File: config.mk
export PLATFORM = ihp-sg13g2
export DESIGN_NAME = issue_unit
export DESIGN_NICKNAME = d
export VERILOG_FILES = /design/src/rtl/issue_pkg.sv /design/src/rtl/reg_status_table.sv /design/src/rtl/issue_unit.sv
export SDC_FILE = /design/constraint.sdc
export NUM_CORES = 1
export LEC_CHECK = 0
export ABC_AREA = 0
export BUFFER_PORTS_ARGS = -buffer_cell sg13g2_buf_4
export CAP_MARGIN = 10
export CELL_PAD_IN_SITES_DETAIL_PLACEMENT = 1
export CELL_PAD_IN_SITES_GLOBAL_PLACEMENT = 2
export CORE_UTILIZATION = 49
export CTS_BUF_LIST = sg13g2_buf_4 sg13g2_buf_8
export CTS_CLUSTER_SIZE = 7
export DETAILED_ROUTE_END_ITERATION = 6
export PLACE_DENSITY_LB_ADDON = 0.12
export SYNTH_ARGS = -nofsm -noshare
export SYNTH_HDL_FRONTEND = slang
export SYNTH_HIERARCHICAL = 1
export SYNTH_SLANG_ARGS = --single-unit
export TNS_END_PERCENT = 5
File: constraint.sdc
create_clock -name clk_i -period 5.3 [get_ports clk_i]
set_clock_uncertainty 0.15 [all_clocks]
set_input_delay 0.795 -clock clk_i [delete_from_list [all_inputs] [get_ports clk_i]]
set_output_delay 0.795 -clock clk_i [all_outputs]
set_load 0.01 [all_outputs]
File: src/rtl/issue_pkg.sv
// Shared constants, types and the operand-read helper for the issue front end
// and the reservation stations it feeds.
package issue_pkg;

  localparam int NUM_RS   = 3;
  localparam int NUM_REGS = 8;
  localparam int DATA_W   = 16;
  localparam int TAG_W    = 3;
  localparam int REG_W    = 3;
  localparam int OP_W     = 3;

  localparam logic [TAG_W-1:0] NO_TAG = 3'd0;

  typedef enum logic [0:0] {
    IDLE     = 1'b0,
    DISPATCH = 1'b1
  } state_e;

  localparam logic [OP_W-1:0] OP_ADD = 3'd0;
  localparam logic [OP_W-1:0] OP_SUB = 3'd1;
  localparam logic [OP_W-1:0] OP_AND = 3'd2;
  localparam logic [OP_W-1:0] OP_OR  = 3'd3;
  localparam logic [OP_W-1:0] OP_XOR = 3'd4;
  localparam logic [OP_W-1:0] OP_SLL = 3'd5;
  localparam logic [OP_W-1:0] OP_SRL = 3'd6;
  localparam logic [OP_W-1:0] OP_MUL = 3'd7;

  typedef struct packed {
    logic [DATA_W-1:0] v;
    logic [TAG_W-1:0]  q;
  } operand_t;

  // A producer broadcasting this very cycle is forwarded instead of being waited on.
  function automatic operand_t read_operand(
    input logic [TAG_W-1:0]  qi,
    input logic [DATA_W-1:0] rf,
    input logic              cdb_valid,
    input logic [TAG_W-1:0]  cdb_tag,
    input logic [DATA_W-1:0] cdb_data
  );
    operand_t o;
    if (qi == NO_TAG) begin
      o.v = rf;
      o.q = NO_TAG;
    end else if (cdb_valid && (cdb_tag == qi)) begin
      o.v = cdb_data;
      o.q = NO_TAG;
    end else begin
      o.v = {DATA_W{1'b0}};
      o.q = qi;
    end
    return o;
  endfunction

endpackage

File: src/rtl/reg_status_table.sv
// Architectural register file plus per-register producer tag (Qi), with
// two bypassed read ports, one rename port and associative CDB retirement.
module reg_status_table
  import issue_pkg::*;
(
  input  logic              clk_i,
  input  logic              rst_ni,
  input  logic [REG_W-1:0]  rd_a_idx_i,
  input  logic [REG_W-1:0]  rd_b_idx_i,
  output operand_t          rd_a_o,
  output operand_t          rd_b_o,
  input  logic              ren_en_i,
  input  logic [REG_W-1:0]  ren_idx_i,
  input  logic [TAG_W-1:0]  ren_tag_i,
  input  logic              cdb_valid_i,
  input  logic [TAG_W-1:0]  cdb_tag_i,
  input  logic [DATA_W-1:0] cdb_data_i
);

  logic [DATA_W-1:0] rf_q [NUM_REGS];
  logic [DATA_W-1:0] rf_d [NUM_REGS];
  logic [TAG_W-1:0]  qi_q [NUM_REGS];
  logic [TAG_W-1:0]  qi_d [NUM_REGS];

  assign rd_a_o = read_operand(qi_q[rd_a_idx_i], rf_q[rd_a_idx_i], cdb_valid_i, cdb_tag_i, cdb_data_i);
  assign rd_b_o = read_operand(qi_q[rd_b_idx_i], rf_q[rd_b_idx_i], cdb_valid_i, cdb_tag_i, cdb_data_i);

  // CDB retires matching entries first; a rename of the same register overrides Qi.
  always_comb begin
    for (int r = 0; r < NUM_REGS; r++) begin
      rf_d[r] = rf_q[r];
      qi_d[r] = qi_q[r];
      if (cdb_valid_i && (cdb_tag_i != NO_TAG) && (qi_q[r] == cdb_tag_i)) begin
        rf_d[r] = cdb_data_i;
        qi_d[r] = NO_TAG;
      end else begin
        rf_d[r] = rf_q[r];
      end
      if (ren_en_i && (ren_idx_i == REG_W'(r))) begin
        qi_d[r] = ren_tag_i;
      end else begin
        qi_d[r] = qi_d[r];
      end
    end
  end

  always_ff @(posedge clk_i or negedge rst_ni) begin
    if (!rst_ni) begin
      for (int r = 0; r < NUM_REGS; r++) begin
        rf_q[r] <= {DATA_W{1'b0}};
        qi_q[r] <= NO_TAG;
      end
    end else begin
      rf_q <= rf_d;
      qi_q <= qi_d;
    end
  end

endmodule

File: src/rtl/issue_unit.sv
// Tomasulo issue stage: latches one instruction, allocates the lowest free
// reservation station and loads its operands, tracking busy state and stalls.
module issue_unit
  import issue_pkg::*;
(
  input  logic              clk_i,
  input  logic              rst_ni,
  input  logic              instr_valid_i,
  output logic              instr_ready_o,
  input  logic [OP_W-1:0]   instr_opcode_i,
  input  logic [REG_W-1:0]  instr_rd_i,
  input  logic [REG_W-1:0]  instr_rs_i,
  input  logic [REG_W-1:0]  instr_rt_i,
  input  logic              cdb_valid_i,
  input  logic [TAG_W-1:0]  cdb_tag_i,
  input  logic [DATA_W-1:0] cdb_data_i,
  input  logic [NUM_RS-1:0] rs_done_i,
  output logic [NUM_RS-1:0] rs_enable_o,
  output logic [OP_W-1:0]   rs_opcode_o,
  output logic [DATA_W-1:0] rs_vj_o,
  output logic [DATA_W-1:0] rs_vk_o,
  output logic [TAG_W-1:0]  rs_qj_o,
  output logic [TAG_W-1:0]  rs_qk_o,
  output logic [NUM_RS-1:0] rs_busy_o,
  output logic [15:0]       stall_count_o
);

  state_e            state_q, state_d;
  logic              ready_q;
  logic              latch_en_s;
  logic [OP_W-1:0]   op_q;
  logic [REG_W-1:0]  rd_q, rs_q, rt_q;
  logic [NUM_RS-1:0] busy_q, busy_d;
  logic [NUM_RS-1:0] enable_q;
  logic [OP_W-1:0]   rs_opcode_q;
  logic [DATA_W-1:0] vj_q, vk_q;
  logic [TAG_W-1:0]  qj_q, qk_q;
  logic [15:0]       stall_q, stall_d;
  logic [NUM_RS-1:0] free_s, alloc_oh_s;
  logic [TAG_W-1:0]  alloc_tag_s;
  logic              alloc_s;
  operand_t          opj_s, opk_s;

  reg_status_table u_rst (
    .clk_i       (clk_i),
    .rst_ni      (rst_ni),
    .rd_a_idx_i  (rs_q),
    .rd_b_idx_i  (rt_q),
    .rd_a_o      (opj_s),
    .rd_b_o      (opk_s),
    .ren_en_i    (alloc_s),
    .ren_idx_i   (rd_q),
    .ren_tag_i   (alloc_tag_s),
    .cdb_valid_i (cdb_valid_i),
    .cdb_tag_i   (cdb_tag_i),
    .cdb_data_i  (cdb_data_i)
  );

  // Lowest-index free station wins; stations freed this cycle are not yet visible.
  always_comb begin
    free_s      = ~busy_q;
    alloc_oh_s  = {NUM_RS{1'b0}};
    alloc_tag_s = NO_TAG;
    for (int i = NUM_RS - 1; i >= 0; i--) begin
      if (free_s[i]) begin
        alloc_oh_s  = NUM_RS'(1) << i;
        alloc_tag_s = TAG_W'(i) + 3'd1;
      end else begin
        alloc_oh_s  = alloc_oh_s;
      end
    end
    alloc_s = (state_q == DISPATCH) && (|free_s);
  end

  always_comb begin
    state_d    = state_q;
    latch_en_s = 1'b0;
    stall_d    = stall_q;
    case (state_q)
      IDLE: begin
        if (instr_valid_i) begin
          state_d    = DISPATCH;
          latch_en_s = 1'b1;
        end else begin
          state_d    = IDLE;
        end
      end
      DISPATCH: begin
        if (alloc_s) begin
          state_d = IDLE;
        end else if (stall_q != 16'hFFFF) begin
          stall_d = stall_q + 16'd1;
        end else begin
          stall_d = stall_q;
        end
      end
      default: state_d = IDLE;
    endcase
    busy_d = (busy_q & ~rs_done_i) | (alloc_s ? alloc_oh_s : {NUM_RS{1'b0}});
  end

  always_ff @(posedge clk_i or negedge rst_ni) begin
    if (!rst_ni) begin
      state_q     <= IDLE;
      ready_q     <= 1'b1;
      op_q        <= 3'd0;
      rd_q        <= 3'd0;
      rs_q        <= 3'd0;
      rt_q        <= 3'd0;
      busy_q      <= {NUM_RS{1'b0}};
      enable_q    <= {NUM_RS{1'b0}};
      rs_opcode_q <= 3'd0;
      vj_q        <= 16'd0;
      vk_q        <= 16'd0;
      qj_q        <= NO_TAG;
      qk_q        <= NO_TAG;
      stall_q     <= 16'd0;
    end else begin
      state_q  <= state_d;
      ready_q  <= (state_d == IDLE);
      busy_q   <= busy_d;
      stall_q  <= stall_d;
      enable_q <= alloc_s ? alloc_oh_s : {NUM_RS{1'b0}};
      if (latch_en_s) begin
        op_q <= instr_opcode_i;
        rd_q <= instr_rd_i;
        rs_q <= instr_rs_i;
        rt_q <= instr_rt_i;
      end
      if (alloc_s) begin
        rs_opcode_q <= op_q;
        vj_q        <= opj_s.v;
        qj_q        <= opj_s.q;
        vk_q        <= opk_s.v;
        qk_q        <= opk_s.q;
      end
    end
  end

  assign instr_ready_o = ready_q;
  assign rs_enable_o   = enable_q;
  assign rs_opcode_o   = rs_opcode_q;
  assign rs_vj_o       = vj_q;
  assign rs_vk_o       = vk_q;
  assign rs_qj_o       = qj_q;
  assign rs_qk_o       = qk_q;
  assign rs_busy_o     = busy_q;
  assign stall_count_o = stall_q;

endmodule

# Yosys cells after proc, flatten, opt, wreduce, memory -nomap -nowiden
# Cells that the tools add are included.
# totals
register_bits	229
inputBits	38
output_inout_bits	64
word_cells	137
# classes
addsub	1
magnitude_cmp	2
n_eq_ne	18
mux	43
bitwise	9
reduce_logical	34
# ops
cell	n
$bmux W16 S3	2
$mux W19	4
$mux W3	25
$mux W16	4
$eq A3 B3 Y1	10
$logic_and A1 B1 Y1	20
$bmux W3 S3	2
$add A16 B1 Y16 const B	1
$ne A16 B16 Y1 const B	1
$reduce_bool A2 Y1	8
$eq A3 B3 Y1 const B	4
$logic_not A3 Y1	3
$ge A4 B4 Y1 const B	2
$not A3 Y4	2
$eq A3 B2 Y1 const B	2
$not A3 Y3	2
$mux W2	2
$and A3 B3 Y3	1
$eq A3 B1 Y1 const B	1
$mux W1	3
$not A1 Y1	3
$or A3 B3 Y3	1
$reduce_and A3 Y1	1
$reduce_bool A3 Y1	1
other kinds (2)	2

# Longest topological paths before layout
# Gate-level depths: netlist (run 1).
# logic_depth
word_depth	8
mapped_depth	11
ltp_nobuf	7

# Modules after synthesis
# Netlist (run 1), hierarchy kept.
# by_module_without_submodules
mod	instances	cells_each	area_per_inst_um2	seq_area_each_um2
reg_status_table	1	706	16414.9	7446.3
issue_unit	1	223	5653.7	3772.1

# Least setup slack after synthesis (run 1)
# OpenSTA, ideal clock, no wires.
# synth_path
path_type	input to register
startpoint	in cdb_tag_i[1]
endpoint	reg u_rst/rf_q[10] in the netlist's numbering
arrival_ps	1881
required_ps	5028
slack_ps	3147
cell_stages	7
path_buffers	4
path_cell_list	buf_2 > buf_1 > xor2_1 > nor4_1 > buf_1 > buf_2 > mux2_1
# synth_via
elab_chain_len	3
elab_cells_between_ends	4
classes_between	eq/ne (1); reduce/logical (3)
# synth_lines
item	line	text
start, declared	issue_unit.sv:15	input logic [TAG_W-1:0] cdb_tag_i,
$reduce_bool A3 Y1	reg_status_table.sv:33	if (cdb_valid_i && (cdb_tag_i != NO_TAG) && (qi_q[r] == cdb_tag_i)) begin
$logic_and A1 B1 Y1	reg_status_table.sv:33	
$logic_and A1 B1 Y1 (*)	reg_status_table.sv:33	
end signal, assigned by index	reg_status_table.sv:50	rf_q[r] <= {DATA_W{1'b0}};
end signal, assigned	reg_status_table.sv:54	rf_q <= rf_d;
end, declared	reg_status_table.sv:20	logic [DATA_W-1:0] rf_q [NUM_REGS];
# Every way passes the cells marked *; elsewhere a longest branch is shown, timed or not.
# A chain may end at the register's enable or synchronous reset.

==> results of run 1 <==
==> state kept, by name (all words and copies together), names as in the netlist, 16 cells and up <==
signal	flops
rs_vk_o	16
stall_count_o	16
u_rst/rf_q	128
rs_vj_o	16
u_rst/qi_q	24
==> through the flow <==
stage / worst slack (ns) / cells / total power [mW] / cell area (µm²) / utilization, %
after detailed placement: 2.20 / 1071 / 5.70 / 23700 / 53.8
after floorplan: 3.15 / 929 / 5.01 / 22100 / -
after global placement: 2.31 / 1071 / 5.62 / 23700 / 53.8
after global routing: 2.24 / 1121 / 7.13 / 24800 / 56.4
final: 2.39 / 1121 / 6.83 / 24800 / 56.4
after CTS: 2.38 / 1121 / 6.85 / 24800 / 56.4
==> cell usage in the layout, fill, tap and decap left out <==
cell type,instances
a21oi_1,8
nor4_1,12
mux4_1,76
buf_8,49
dfrbpq_1,229
inv_2,1
nor2b_1,19
tielo,1
xnor2_1,8
or3_1,1
buf_4,101
a21o_1,2
and2_1,12
nor2_1,11
inv_1,7
buf_1,130
xor2_1,29
mux2_1,238
nand3_1,46
nand2b_1,16
nand2_1,57
nor3_1,4
buf_2,1
o21ai_1,48
nand3b_1,1
nor3_2,2
nand4_1,8
and4_1,1
and3_1,2
nor4_2,1
==> layer usage <==
| metal | wire length, µm | share of wire (%) | vias up |
|---|---|---|---|
| Metal4 | 848 | 1.8 | 0 |
| Metal1 | - | - | 4043 |
| Metal5 | 0 | 0 | - |
| Metal3 | 20800 | 45 | 125 |
| Metal2 | 25000 | 54 | 3956 |
==> how the worst max path moves through the flow <==
stage                     slack, ns  depth (start not counted)                          to                start
after floorplan                3.15                          7  u_rst/rf_q[10]$_DFFE_PN0P_         cdb_tag_i[1]
after global placement         2.31                          7   u_rst/rf_q[3]$_DFFE_PN0P_         cdb_tag_i[0]
after detailed placement       2.20                          7   u_rst/rf_q[7]$_DFFE_PN0P_         cdb_tag_i[0]
after CTS                      2.38                          9     rs_vj_o[13]$_DFFE_PN0P_  rs_q[2]$_DFFE_PN0P_
after global routing           2.24                          9     rs_vj_o[13]$_DFFE_PN0P_  rs_q[2]$_DFFE_PN0P_
final                          2.39                          9     rs_vj_o[13]$_DFFE_PN0P_  rs_q[2]$_DFFE_PN0P_
==> final cells by class <==
type / count / area [µm²]
fillers: 2483 / 19200
multi-input cells: 602 / 10000
clock buffers: 49 / 1160
inverters: 7 / 38.1
clock inverters: 1 / 7.26
flip-flops and latches: 229 / 11200
repair buffers: 232 / 2420
tie cells: 1 / 7.26
==> power by group <==
part | switching (mW) | internal, mW
Clock | 0.468 | 0.680
Sequential | 0.393 | 3.31
Combinational | 0.829 | 1.15
==> logic make-up (layout without fill, tap and decap cells) <==
kind of cell / after synthesis / count (layout)
multiplexers: 314 / 314
flip-flops: 229 / 229
AND/OR/NAND/NOR: 193 / 193
buffers and inverters: 97 / 289
AO/OA/AOI/OAI: 58 / 58
XOR/XNOR: 37 / 37
other: 1 / 1
==> impl_metrics.py, run 1 <==
metrics = {
    "sta": {
        "hold_ws_ns": 0.150,
        "drv_fanout": 0,
        "relSlewSlack_pct": 57.8,
        "tightestPinTransition_ns": 1.06,
        "finalCritPeriodShare_pct": 54.8,
        "hold_violations": 0,
        "max_clock_freq_mhz": 344,
        "drv_slew": 0,
        "final.min_clock_period_ns": 2.91,
        "rsz0062_at_grt": "no",
        "fin_setup_tns_ns": 0,
        "setup_violations": 0,
    },
    "critical_path": {
        "cp_cell_sequence": "buf_1 > buf_1 > mux2_1 > mux4_1 > xnor2_1 > buf_1 > nand3_1 > o21ai_1 > mux2_1",
        "r2r_cells": 9,
        "timing.rr.end": "rs_vj_o[13]$_DFFE_PN0P_",
        "r2r_slack_ns": 2.39,
        "worstPathArrival_ns": 2.92,
        "crit_family": "buffers and inverters",
        "crit_fanout": 8,
        "crit_type": "register to register",
        "slowest_stage": "buf_1",
        "worstPathRequired_ns": 5.31,
        "crit_buf_inv": 3,
        "endpoint_kind": "register",
        "worstReg2RegStart": "rs_q[2]$_DFFE_PN0P_",
        "critPathMostFrequentCell": "buf_1",
        "cp-start-kind": "register",
        "cpPeakStageDelay_ns": 0.34,
    },
    "logic_synthesis": {
        "muxShareOfSynthArea_pct": 32.7,
        "synth_fp_nets": 967,
        "synth_comb_area_leader": "multiplexers",
        "yosys.area.top_type": "dfrbpq_1",
        "yosysMostFrequentCell": "mux2_1",
        "synth_compound_area_share_pct": 2.42,
        "synth_cell_type_count": 29,
        "synth_top_area_share_pct": 50.8,
        "synth.top_cells.by_count": "mux2_1, dfrbpq_1, mux4_1",
        "postSynthCellCount": 929,
        "yosys-top-cells-area": "dfrbpq_1, mux2_1, mux4_1",
        "yosysWarnings": 4,
        "ys_seq_area_share_pct": 50.8,
        "synth-xor-area-share_pct": 2.43,
        "synth_area_um2": 22100,
        "synthSimpleGateAreaFrac_pct": 7.75,
        "synthFlopType": "dfrbpq_1",
        "synth.avg_cell_area_um2": 23.8,
        "synth_seq_cells": 229,
    },
    "floorplan": {
        "row_count": 55,
        "nWellTaps": 0,
        "fp.dieW_um": 247,
        "fp.dieH_um": 247,
        "dieArea_um2": 61100,
        "initial_core_util_pct": 50.1,
        "core_area_um2": 44000,
        "ios": 102,
    },
    "pwr": {
        "p_per_area_nw_per_um2": 275,
        "peakVddDrop_v": 0.00229,
        "p_leak_nw": 1300,
    },
    "route": {
        "via_per_inst": 7.25,
        "drtAntennaViolNets": 0,
        "first_pass_iters": 4,
        "drt-total-wl_um": 46600,
        "drt_iter0_drc": 411,
        "route.detailed.drc": 0,
        "avgRoutedWirePerCell_um": 41.6,
        "dr_total_vias": 8124,
    },
    "clock_tree": {
        "cts_buffers": 42,
        "clk_pin_slew_ns": 0.03,
        "cts_num_sinks": 229,
        "ctsHoldBuffers": 0,
        "htreeDepth": 3,
        "ctsResizeCount": 0,
        "cts_tree": "built",
        "insertion_delay_ns": 0.29,
        "postCtsSetupBuffers": 0,
        "cts_buffer_depth": 3,
        "cts-root-buf": "buf_8",
    },
    "status": {
        "outcome": "finished, final reports clean",
    },
    "cells_and_area": {
        "num_antenna_cells": 0,
        "drive_above_1_share_pct": 13.8,
        "area_growth_pct": 12.6,
        "layout.nets": 1153,
    },
    "global_route": {
        "top_usage_layer": "Metal2",
        "overflow": 0,
        "grtUsagemetal4_pct": 0.149,
        "use_metal2_pct": 25.4,
        "grt_max_degree": 9,
        "grt_first_pass_wirelength_um": 71200,
        "grt_use_total_pct": 10.1,
        "antenna_found_initial": 0,
        "grt_pass1_vias": 8993,
        "use_metal3_pct": 15.9,
    },
    "hold_path": {
        "hp-start": "stall_count_o[12]$_DFFE_PN0P_",
        "holdPathStages": 1,
        "holdCritPathClass": "register to register",
        "min_to": "stall_count_o[12]$_DFFE_PN0P_",
    },
    "placed_design": {
        "io_buffers": 101,
        "dp_hpwl_um": 35900,
        "gp_congestion": 0.511,
    },
    "run": {
        "max_cap_viol_count": 0,
    },
}
Note: power is estimated with default switching activity, not from simulation.
==> run 2, diff against run 1 <==
--- a/config.mk
+++ b/config.mk
@@ -5,12 +5,12 @@
 export SDC_FILE = /design/constraint.sdc
 export NUM_CORES = 1
 export LEC_CHECK = 0
-export ABC_AREA = 0
+export ABC_AREA = 1
 export BUFFER_PORTS_ARGS = -buffer_cell sg13g2_buf_4
 export CAP_MARGIN = 10
 export CELL_PAD_IN_SITES_DETAIL_PLACEMENT = 1
 export CELL_PAD_IN_SITES_GLOBAL_PLACEMENT = 2
-export CORE_UTILIZATION = 49
+export CORE_UTILIZATION = 37
 export CTS_BUF_LIST = sg13g2_buf_4 sg13g2_buf_8
 export CTS_CLUSTER_SIZE = 7
 export DETAILED_ROUTE_END_ITERATION = 6
==> constraint.sdc (replaced) <==
create_clock -name clk_i -period 2.55 [get_ports clk_i]
set_clock_uncertainty 0.15 [all_clocks]
set_input_delay 0.3825 -clock clk_i [delete_from_list [all_inputs] [get_ports clk_i]]
set_output_delay 0.3825 -clock clk_i [all_outputs]
set_load 0.01 [all_outputs]
==> run 2 against run 1 <==
  * Hold slack worse by 0.059 ns
  * Clock power is 110% higher
  * Die area is 34% higher
  * Sequential power is 97% higher
  * First-iteration DRC count is 32% higher
  * Utilization is 14 points lower
  * Critical path type unchanged
==> impl_metrics.py, run 2 <==
metrics = {
    "placed_design": {
        "dp_hpwl_um": 47300,
        "dpl_cell_area_um2": 25100,
        "dpl_worst_slack_ns": 0.247,
        "gp_congestion": 0.522,
        "post-place-cells": 1776,
        "io_buffers": 101,
    },
    "route": {
        "avgRoutedWirePerCell_um": 33.4,
        "drtAntennaViolNets": 0,
        "metal4_length_um": 923,
        "first_pass_iters": 4,
        "dr_total_vias": 11800,
        "top_layer": "Metal4",
        "via_per_inst": 6.49,
        "wl_metal2_um": 30500,
        "route.detailed.drc": 0,
        "drt_iter0_drc": 543,
        "metal3_length_um": 29500,
        "drt-total-wl_um": 60900,
    },
    "global_route": {
        "overflow": 0,
        "antenna_found_initial": 0,
        "grt_max_degree": 9,
        "grt_first_pass_wirelength_um": 92200,
        "grt_pass1_vias": 12600,
        "grt_use_total_pct": 9.78,
    },
    "cells_and_area": {
        "drive_above_1_share_pct": 11.6,
        "fill_cells": 4432,
        "num_antenna_cells": 0,
        "layout_common_cells": "o21ai_1, nand2_1, dfrbpq_1",
        "multi_input_area_um2": 9900,
        "regMostFlops": "u_rst/rf_q",
        "fin_cells": 1826,
        "top_regs": "u_rst/rf_q (128), u_rst/qi_q (24)",
        "largest_reg_flops": 128,
        "area_growth_pct": 12.6,
        "final_area_um2": 26300,
        "regArea_um2": 11200,
        "fin_util_pct": 42.0,
        "final_common_cell": "o21ai_1",
        "layout.nets": 1858,
    },
    "pwr": {
        "p_leak_nw": 2240,
        "peakVddDrop_v": 0.00678,
        "p_sw_mw": 3.64,
        "swShare_pct": 28.0,
        "internal-power_mw": 9.35,
        "p_clk_share_pct": 18.7,
        "p_per_area_nw_per_um2": 494,
        "power_frac_seq_pct": 56.2,
        "comb_power_share_pct": 25.1,
        "power.total_mw": 13.0,
    },
    "floorplan": {
        "nWellTaps": 0,
        "fp.dieW_um": 286,
        "ios": 102,
        "initial_core_util_pct": 37.3,
        "core_area_um2": 62500,
        "dieArea_um2": 81900,
        "row_count": 66,
        "fp.dieH_um": 286,
    },
    "clock_tree": {
        "insertion_delay_ns": 0.29,
        "cts_num_sinks": 229,
        "ctsResizeCount": 0,
        "ctsHoldBuffers": 0,
        "cts_tree": "built",
        "htreeDepth": 3,
        "cts_buffers": 42,
        "cts_buffer_depth": 3,
        "clk_pin_slew_ns": 0.03,
        "postCtsSetupBuffers": 0,
        "cts-root-buf": "buf_8",
    },
    "sta": {
        "setup_violations": 0,
        "drv_slew": 0,
        "hold_violations": 0,
        "setup_ws_ns": 0.266,
        "max_clock_freq_mhz": 438,
        "relSlewSlack_pct": 82.5,
        "drv_fanout": 0,
        "fin_setup_tns_ns": 0,
        "rsz0062_at_grt": "no",
        "finalCritPeriodShare_pct": 89.6,
        "final.min_clock_period_ns": 2.28,
        "hold_ws_ns": 0.0905,
        "tightestPinTransition_ns": 0.438,
    },
    "logic_synthesis": {
        "synth_cell_type_count": 29,
        "yosys-top-cells-area": "dfrbpq_1, o21ai_1, a21oi_1",
        "postSynthCellCount": 1563,
        "yosysMostFrequentCell": "o21ai_1",
        "yosys.area.top_type": "dfrbpq_1",
        "synth.top_cells.by_count": "o21ai_1, nand2_1, dfrbpq_1",
        "synth.avg_cell_area_um2": 14.9,
        "yosysWarnings": 4,
        "ys_seq_area_share_pct": 48.1,
        "synth_area_um2": 23300,
        "synth_seq_cells": 229,
        "synth_top_area_share_pct": 48.1,
        "synthFlopType": "dfrbpq_1",
    },
    "hold_path": {
        "holdCritPathClass": "input port to register",
    },
    "status": {
        "outcome": "finished, final reports clean",
    },
    "critical_path": {
        "endpoint_kind": "register",
        "crit_fanout": 8,
        "crit_type": "register to register",
        "worstPathArrival_ns": 2.31,
        "cp-start-kind": "register",
        "worstPathRequired_ns": 2.57,
    },
    "run": {
        "max_cap_viol_count": 0,
    },
}
[run 2: changes by cell type in the layout (fill, tap and decap cells not counted), moves of 79 or more]
cell / delta
buf_1: +79
a21oi_1: +191
nand2_1: +191
mux2_1: -191
o21ai_1: +273
inv_1: +123
[run 2: logic make-up after synthesis]
kind of cell,after synthesis,synth area share [%]
XOR/XNOR,13,0.809
flip-flops,229,48.1
other,1,0.0311
buffers and inverters,252,9.49
AND/OR/NAND/NOR,483,16.9
multiplexers,47,3.65
AO/OA/AOI/OAI,538,21.1
[run 2: final timing paths]
kind / from / cells after the start / slack [ns] / end
setup / recovery: stall_count_o[0]$_DFFE_PN0P_ / 11 / 0.27 / stall_count_o[7]$_DFFE_PN0P_
hold / removal: rs_done_i[0] / 2 / 0.09 / rs_busy_o[0]$_DFF_PN0_
setup reg to reg: stall_count_o[0]$_DFFE_PN0P_ / 11 / 0.27 / stall_count_o[7]$_DFFE_PN0P_
hold reg to reg: u_rst/rf_q[104]$_DFFE_PN0P_ / 2 / 0.14 / u_rst/rf_q[104]$_DFFE_PN0P_
max in group asynchronous: rst_ni / 4 / 1.34 / rs_vk_o[15]$_DFFE_PN0P_
min in group asynchronous: rst_ni / 1 / 0.18 / op_q[0]$_DFFE_PN0P_
[run 2: layout make-up]
| cell class | count | area share, % |
|---|---|---|
| Clock buffer | 49 | 4.40 |
| Clock inverter | 1 | 0.0276 |
| Inverter | 136 | 3.02 |
| Multi-Input combinational cell | 1081 | 37.6 |
| Sequential cell | 229 | 42.7 |
| Tie cell | 4 | 0.110 |
| Timing Repair Buffer | 326 | 12.1 |
[run 2: worst max-delay path, stage by stage, from the launching register on]
cell and delay (ns):
dfrbpq_1 0.24, nand2_2 0.10, nor3_2 0.17, nand4_1 0.24, nor3_2 0.18, nand3_1 0.24
nor3_2 0.22, nand3_1 0.16, buf_1 0.15, buf_1 0.17, nand3_1 0.07, nand2_1 0.06
[run 2: layer usage]
metal / up-vias / track usage (%)
Metal1: 5987 / -
Metal2: 5722 / 22.4
Metal3: 139 / 17.1
Metal4: 0 / 0.0578
Metal5: - / 0
[run 2: power by group through the flow]
stage          registers [mW]  logic, mW  clock network (mW)
5_1_grt                  7.42       3.66                2.62
3_3_place_gp             7.34       3.19                   0
4_1_cts                  7.31       3.27                2.45
3_5_place_dp             7.35       3.25                   0
2_1_floorplan            7.17       2.18                   0
6_report                 7.30       3.26                2.43
==> run 3, diff against run 2 <==
--- a/config.mk
+++ b/config.mk
@@ -10,13 +10,12 @@
 export CAP_MARGIN = 10
 export CELL_PAD_IN_SITES_DETAIL_PLACEMENT = 1
 export CELL_PAD_IN_SITES_GLOBAL_PLACEMENT = 2
-export CORE_UTILIZATION = 37
+export CORE_UTILIZATION = 43
 export CTS_BUF_LIST = sg13g2_buf_4 sg13g2_buf_8
 export CTS_CLUSTER_SIZE = 7
 export DETAILED_ROUTE_END_ITERATION = 6
 export PLACE_DENSITY_LB_ADDON = 0.12
 export SYNTH_ARGS = -nofsm -noshare
 export SYNTH_HDL_FRONTEND = slang
-export SYNTH_HIERARCHICAL = 1
 export SYNTH_SLANG_ARGS = --single-unit
 export TNS_END_PERCENT = 5
==> constraint.sdc (replaced) <==
create_clock -name clk_i -period 2.7 [get_ports clk_i]
set_clock_uncertainty 0.15 [all_clocks]
set_input_delay 0.405 -clock clk_i [delete_from_list [all_inputs] [get_ports clk_i]]
set_output_delay 0.405 -clock clk_i [all_outputs]
set_load 0.01 [all_outputs]
==> run 3 against run 2 <==
  * Clock power down 18%
  * Clock-buffer cell count down 8
  * Register-to-register slack better by 0.03 ns
  * Final cell count shrank 8.5%
  * Synthesized cell count decreased by 7.2%
  * Hold slack improved by 0.036 ns
  * Total power down 14%
  * First-iteration DRC count is 2.8% higher
  * Die area down 19%
  * Largest cell class unchanged
==> impl_metrics.py, run 3 <==
metrics = {
    "hold_path": {
        "min_to": "rs_busy_o[2]$_DFF_PN0_",
        "hp-start": "rs_done_i[2]",
        "holdPathStages": 2,
        "holdCritPathClass": "input port to register",
    },
    "sta": {
        "fin_setup_tns_ns": 0,
        "hold_ws_ns": 0.126,
        "hold_violations": 0,
        "setup_ws_ns": 0.299,
        "tightestPinTransition_ns": 0.577,
        "final.min_clock_period_ns": 2.40,
        "rsz0062_at_grt": "no",
        "drv_fanout": 0,
        "setup_violations": 0,
        "finalCritPeriodShare_pct": 88.9,
        "relSlewSlack_pct": 77.0,
        "drv_slew": 0,
        "max_clock_freq_mhz": 417,
    },
    "global_route": {
        "overflow": 0,
        "top_usage_layer": "Metal2",
        "grt_use_total_pct": 10.6,
        "grtUsagemetal4_pct": 0.0916,
        "grt_pass1_vias": 11400,
        "antenna_found_initial": 0,
        "use_metal2_pct": 24.6,
        "grt_first_pass_wirelength_um": 81800,
        "grt_max_degree": 9,
        "use_metal3_pct": 18.2,
    },
    "critical_path": {
        "worstPathRequired_ns": 2.71,
        "worstPathArrival_ns": 2.41,
        "r2r_cells": 11,
        "r2r_slack_ns": 0.30,
        "timing.rr.end": "stall_count_o[4]$_DFFE_PN0P_",
        "worstReg2RegStart": "stall_count_o[0]$_DFFE_PN0P_",
        "crit_fanout": 8,
        "critPathMostFrequentCell": "nand2_2",
        "crit_type": "register to register",
        "slowest_stage": "nand3_1",
        "cpPeakStageDelay_ns": 0.31,
        "endpoint_kind": "register",
        "cp-start-kind": "register",
        "cp_cell_sequence": "nand2_2 > nor3_2 > nand4_1 > nor3_2 > nand3_1 > nor3_2 > nand3_1 > nand2_2 > buf_2 > nand2_2 > nand2_2",
    },
    "pwr": {
        "p_per_area_nw_per_um2": 463,
        "peakVddDrop_v": 0.00882,
        "p_leak_nw": 1510,
    },
    "floorplan": {
        "dieArea_um2": 66100,
        "row_count": 58,
        "initial_core_util_pct": 43.6,
        "fp.dieH_um": 257,
        "nWellTaps": 0,
        "core_area_um2": 48600,
        "ios": 102,
        "fp.dieW_um": 257,
    },
    "clock_tree": {
        "ctsResizeCount": 0,
        "cts_buffers": 41,
        "cts_num_sinks": 219,
        "cts-root-buf": "buf_8",
        "postCtsSetupBuffers": 0,
        "cts_buffer_depth": 3,
        "insertion_delay_ns": 0.29,
        "clk_pin_slew_ns": 0.03,
        "htreeDepth": 3,
        "ctsHoldBuffers": 0,
        "cts_tree": "built",
    },
    "cells_and_area": {
        "layout.nets": 1710,
        "final_common_cell": "o21ai_1",
        "num_antenna_cells": 0,
        "fin_cells": 1671,
        "drive_above_1_share_pct": 10.7,
        "layout_common_cells": "o21ai_1, dfrbpq_1, a21oi_1",
        "largest_reg_flops": 128,
        "final_area_um2": 24200,
        "regMostFlops": "u_rst.rf_q",
        "area_growth_pct": 14.0,
    },
    "route": {
        "metal3_length_um": 25700,
        "metal4_length_um": 943,
        "route.detailed.drc": 0,
        "wl_metal2_um": 26500,
        "drt_iter0_drc": 558,
        "first_pass_iters": 4,
        "drt-total-wl_um": 53100,
        "drtAntennaViolNets": 0,
        "avgRoutedWirePerCell_um": 31.8,
        "dr_total_vias": 10900,
        "via_per_inst": 6.52,
    },
    "logic_synthesis": {
        "synth_area_um2": 21200,
        "synth_top_area_share_pct": 50.6,
        "yosys-top-cells-area": "dfrbpq_1, o21ai_1, a21oi_1",
        "synth_seq_cells": 219,
        "postSynthCellCount": 1450,
        "synthFlopType": "dfrbpq_1",
        "yosys.area.top_type": "dfrbpq_1",
        "synth.avg_cell_area_um2": 14.6,
        "yosysWarnings": 1,
        "synth_cell_type_count": 25,
        "synth.top_cells.by_count": "o21ai_1, dfrbpq_1, a21oi_1",
        "ys_seq_area_share_pct": 50.6,
        "yosysMostFrequentCell": "o21ai_1",
    },
    "placed_design": {
        "dpl_cell_area_um2": 23200,
        "dp_hpwl_um": 42100,
        "post-place-cells": 1629,
        "gp_congestion": 0.483,
        "dpl_worst_slack_ns": 0.311,
        "io_buffers": 99,
    },
    "run": {
        "max_cap_viol_count": 0,
    },
    "status": {
        "outcome": "finished, final reports clean",
    },
}
## run 3: cell count changes after synthesis, moves of 21 or more
cell     change
nand2_1     -93
buf_1       +68
mux2_1      -44
buf_2       -42
nor2_1      -37
nand3_1     +36
and2_1      +29
inv_1       +24
o21ai_1     -21
## run 3: report_power, final
group          switching [mW]  internal, mW
clock                   0.880          1.12
sequential              0.564          6.01
combinational            1.59          1.01
## run 3: final cells by class
class	count	area (µm²)
flip-flops and latches	219	10700
clock inverters	1	10.9
fillers	3379	24500
multi-input cells	958	8690
tie cells	2	14.5
clock buffers	41	967
inverters	154	838
repair buffers	296	2910
## run 3: per-layer routing
layer   share of wire [%]  vias up
Metal1                  -     5538
Metal2                 50     5187
Metal3                 48      167
Metal4                1.8        0
Metal5                  0        -
## run 3: how the worst max path moves through the flow
| stage | endpoint | from | cells past startpoint |
|---|---|---|---|
| finish | stall_count_o[4]$_DFFE_PN0P_ | stall_count_o[0]$_DFFE_PN0P_ | 11 |
| global route | stall_count_o[6]$_DFFE_PN0P_ | stall_count_o[0]$_DFFE_PN0P_ | 11 |
| CTS | stall_count_o[4]$_DFFE_PN0P_ | stall_count_o[0]$_DFFE_PN0P_ | 11 |
| detailed placement | stall_count_o[4]$_DFFE_PN0P_ | stall_count_o[0]$_DFFE_PN0P_ | 11 |
| global placement | stall_count_o[9]$_DFFE_PN0P_ | stall_count_o[0]$_DFFE_PN0P_ | 11 |
| floorplan | stall_count_o[4]$_DFFE_PN0P_ | stall_count_o[0]$_DFFE_PN0P_ | 13 |
## run 3: cell families (layout without fill, tap and decap cells)
logic type | Yosys count | after routing | synth area share (%)
buf+inv | 272 | 492 | 8.34
other cells | 1 | 2 | 0.0342
xor+xnor | 25 | 25 | 1.71
compound gates | 524 | 524 | 22.7
simple gates | 406 | 406 | 16.3
mux | 3 | 3 | 0.257
flops | 219 | 219 | 50.6
## run 3: per-stage QoR
step	power, mW	util, %
2_1_floorplan	8.06	-
3_3_place_gp	9.08	47.7
4_1_cts	11.2	49.7
6_report	11.2	49.7
3_5_place_dp	9.19	47.7
5_1_grt	11.8	49.7
## run 3: worst max-delay path, delay by kind of cell, from the launching register on
family	cells	cell delay, ns
DFF	1	0.24
buffers and inverters	1	0.20
and+or+nand+nor	10	1.68
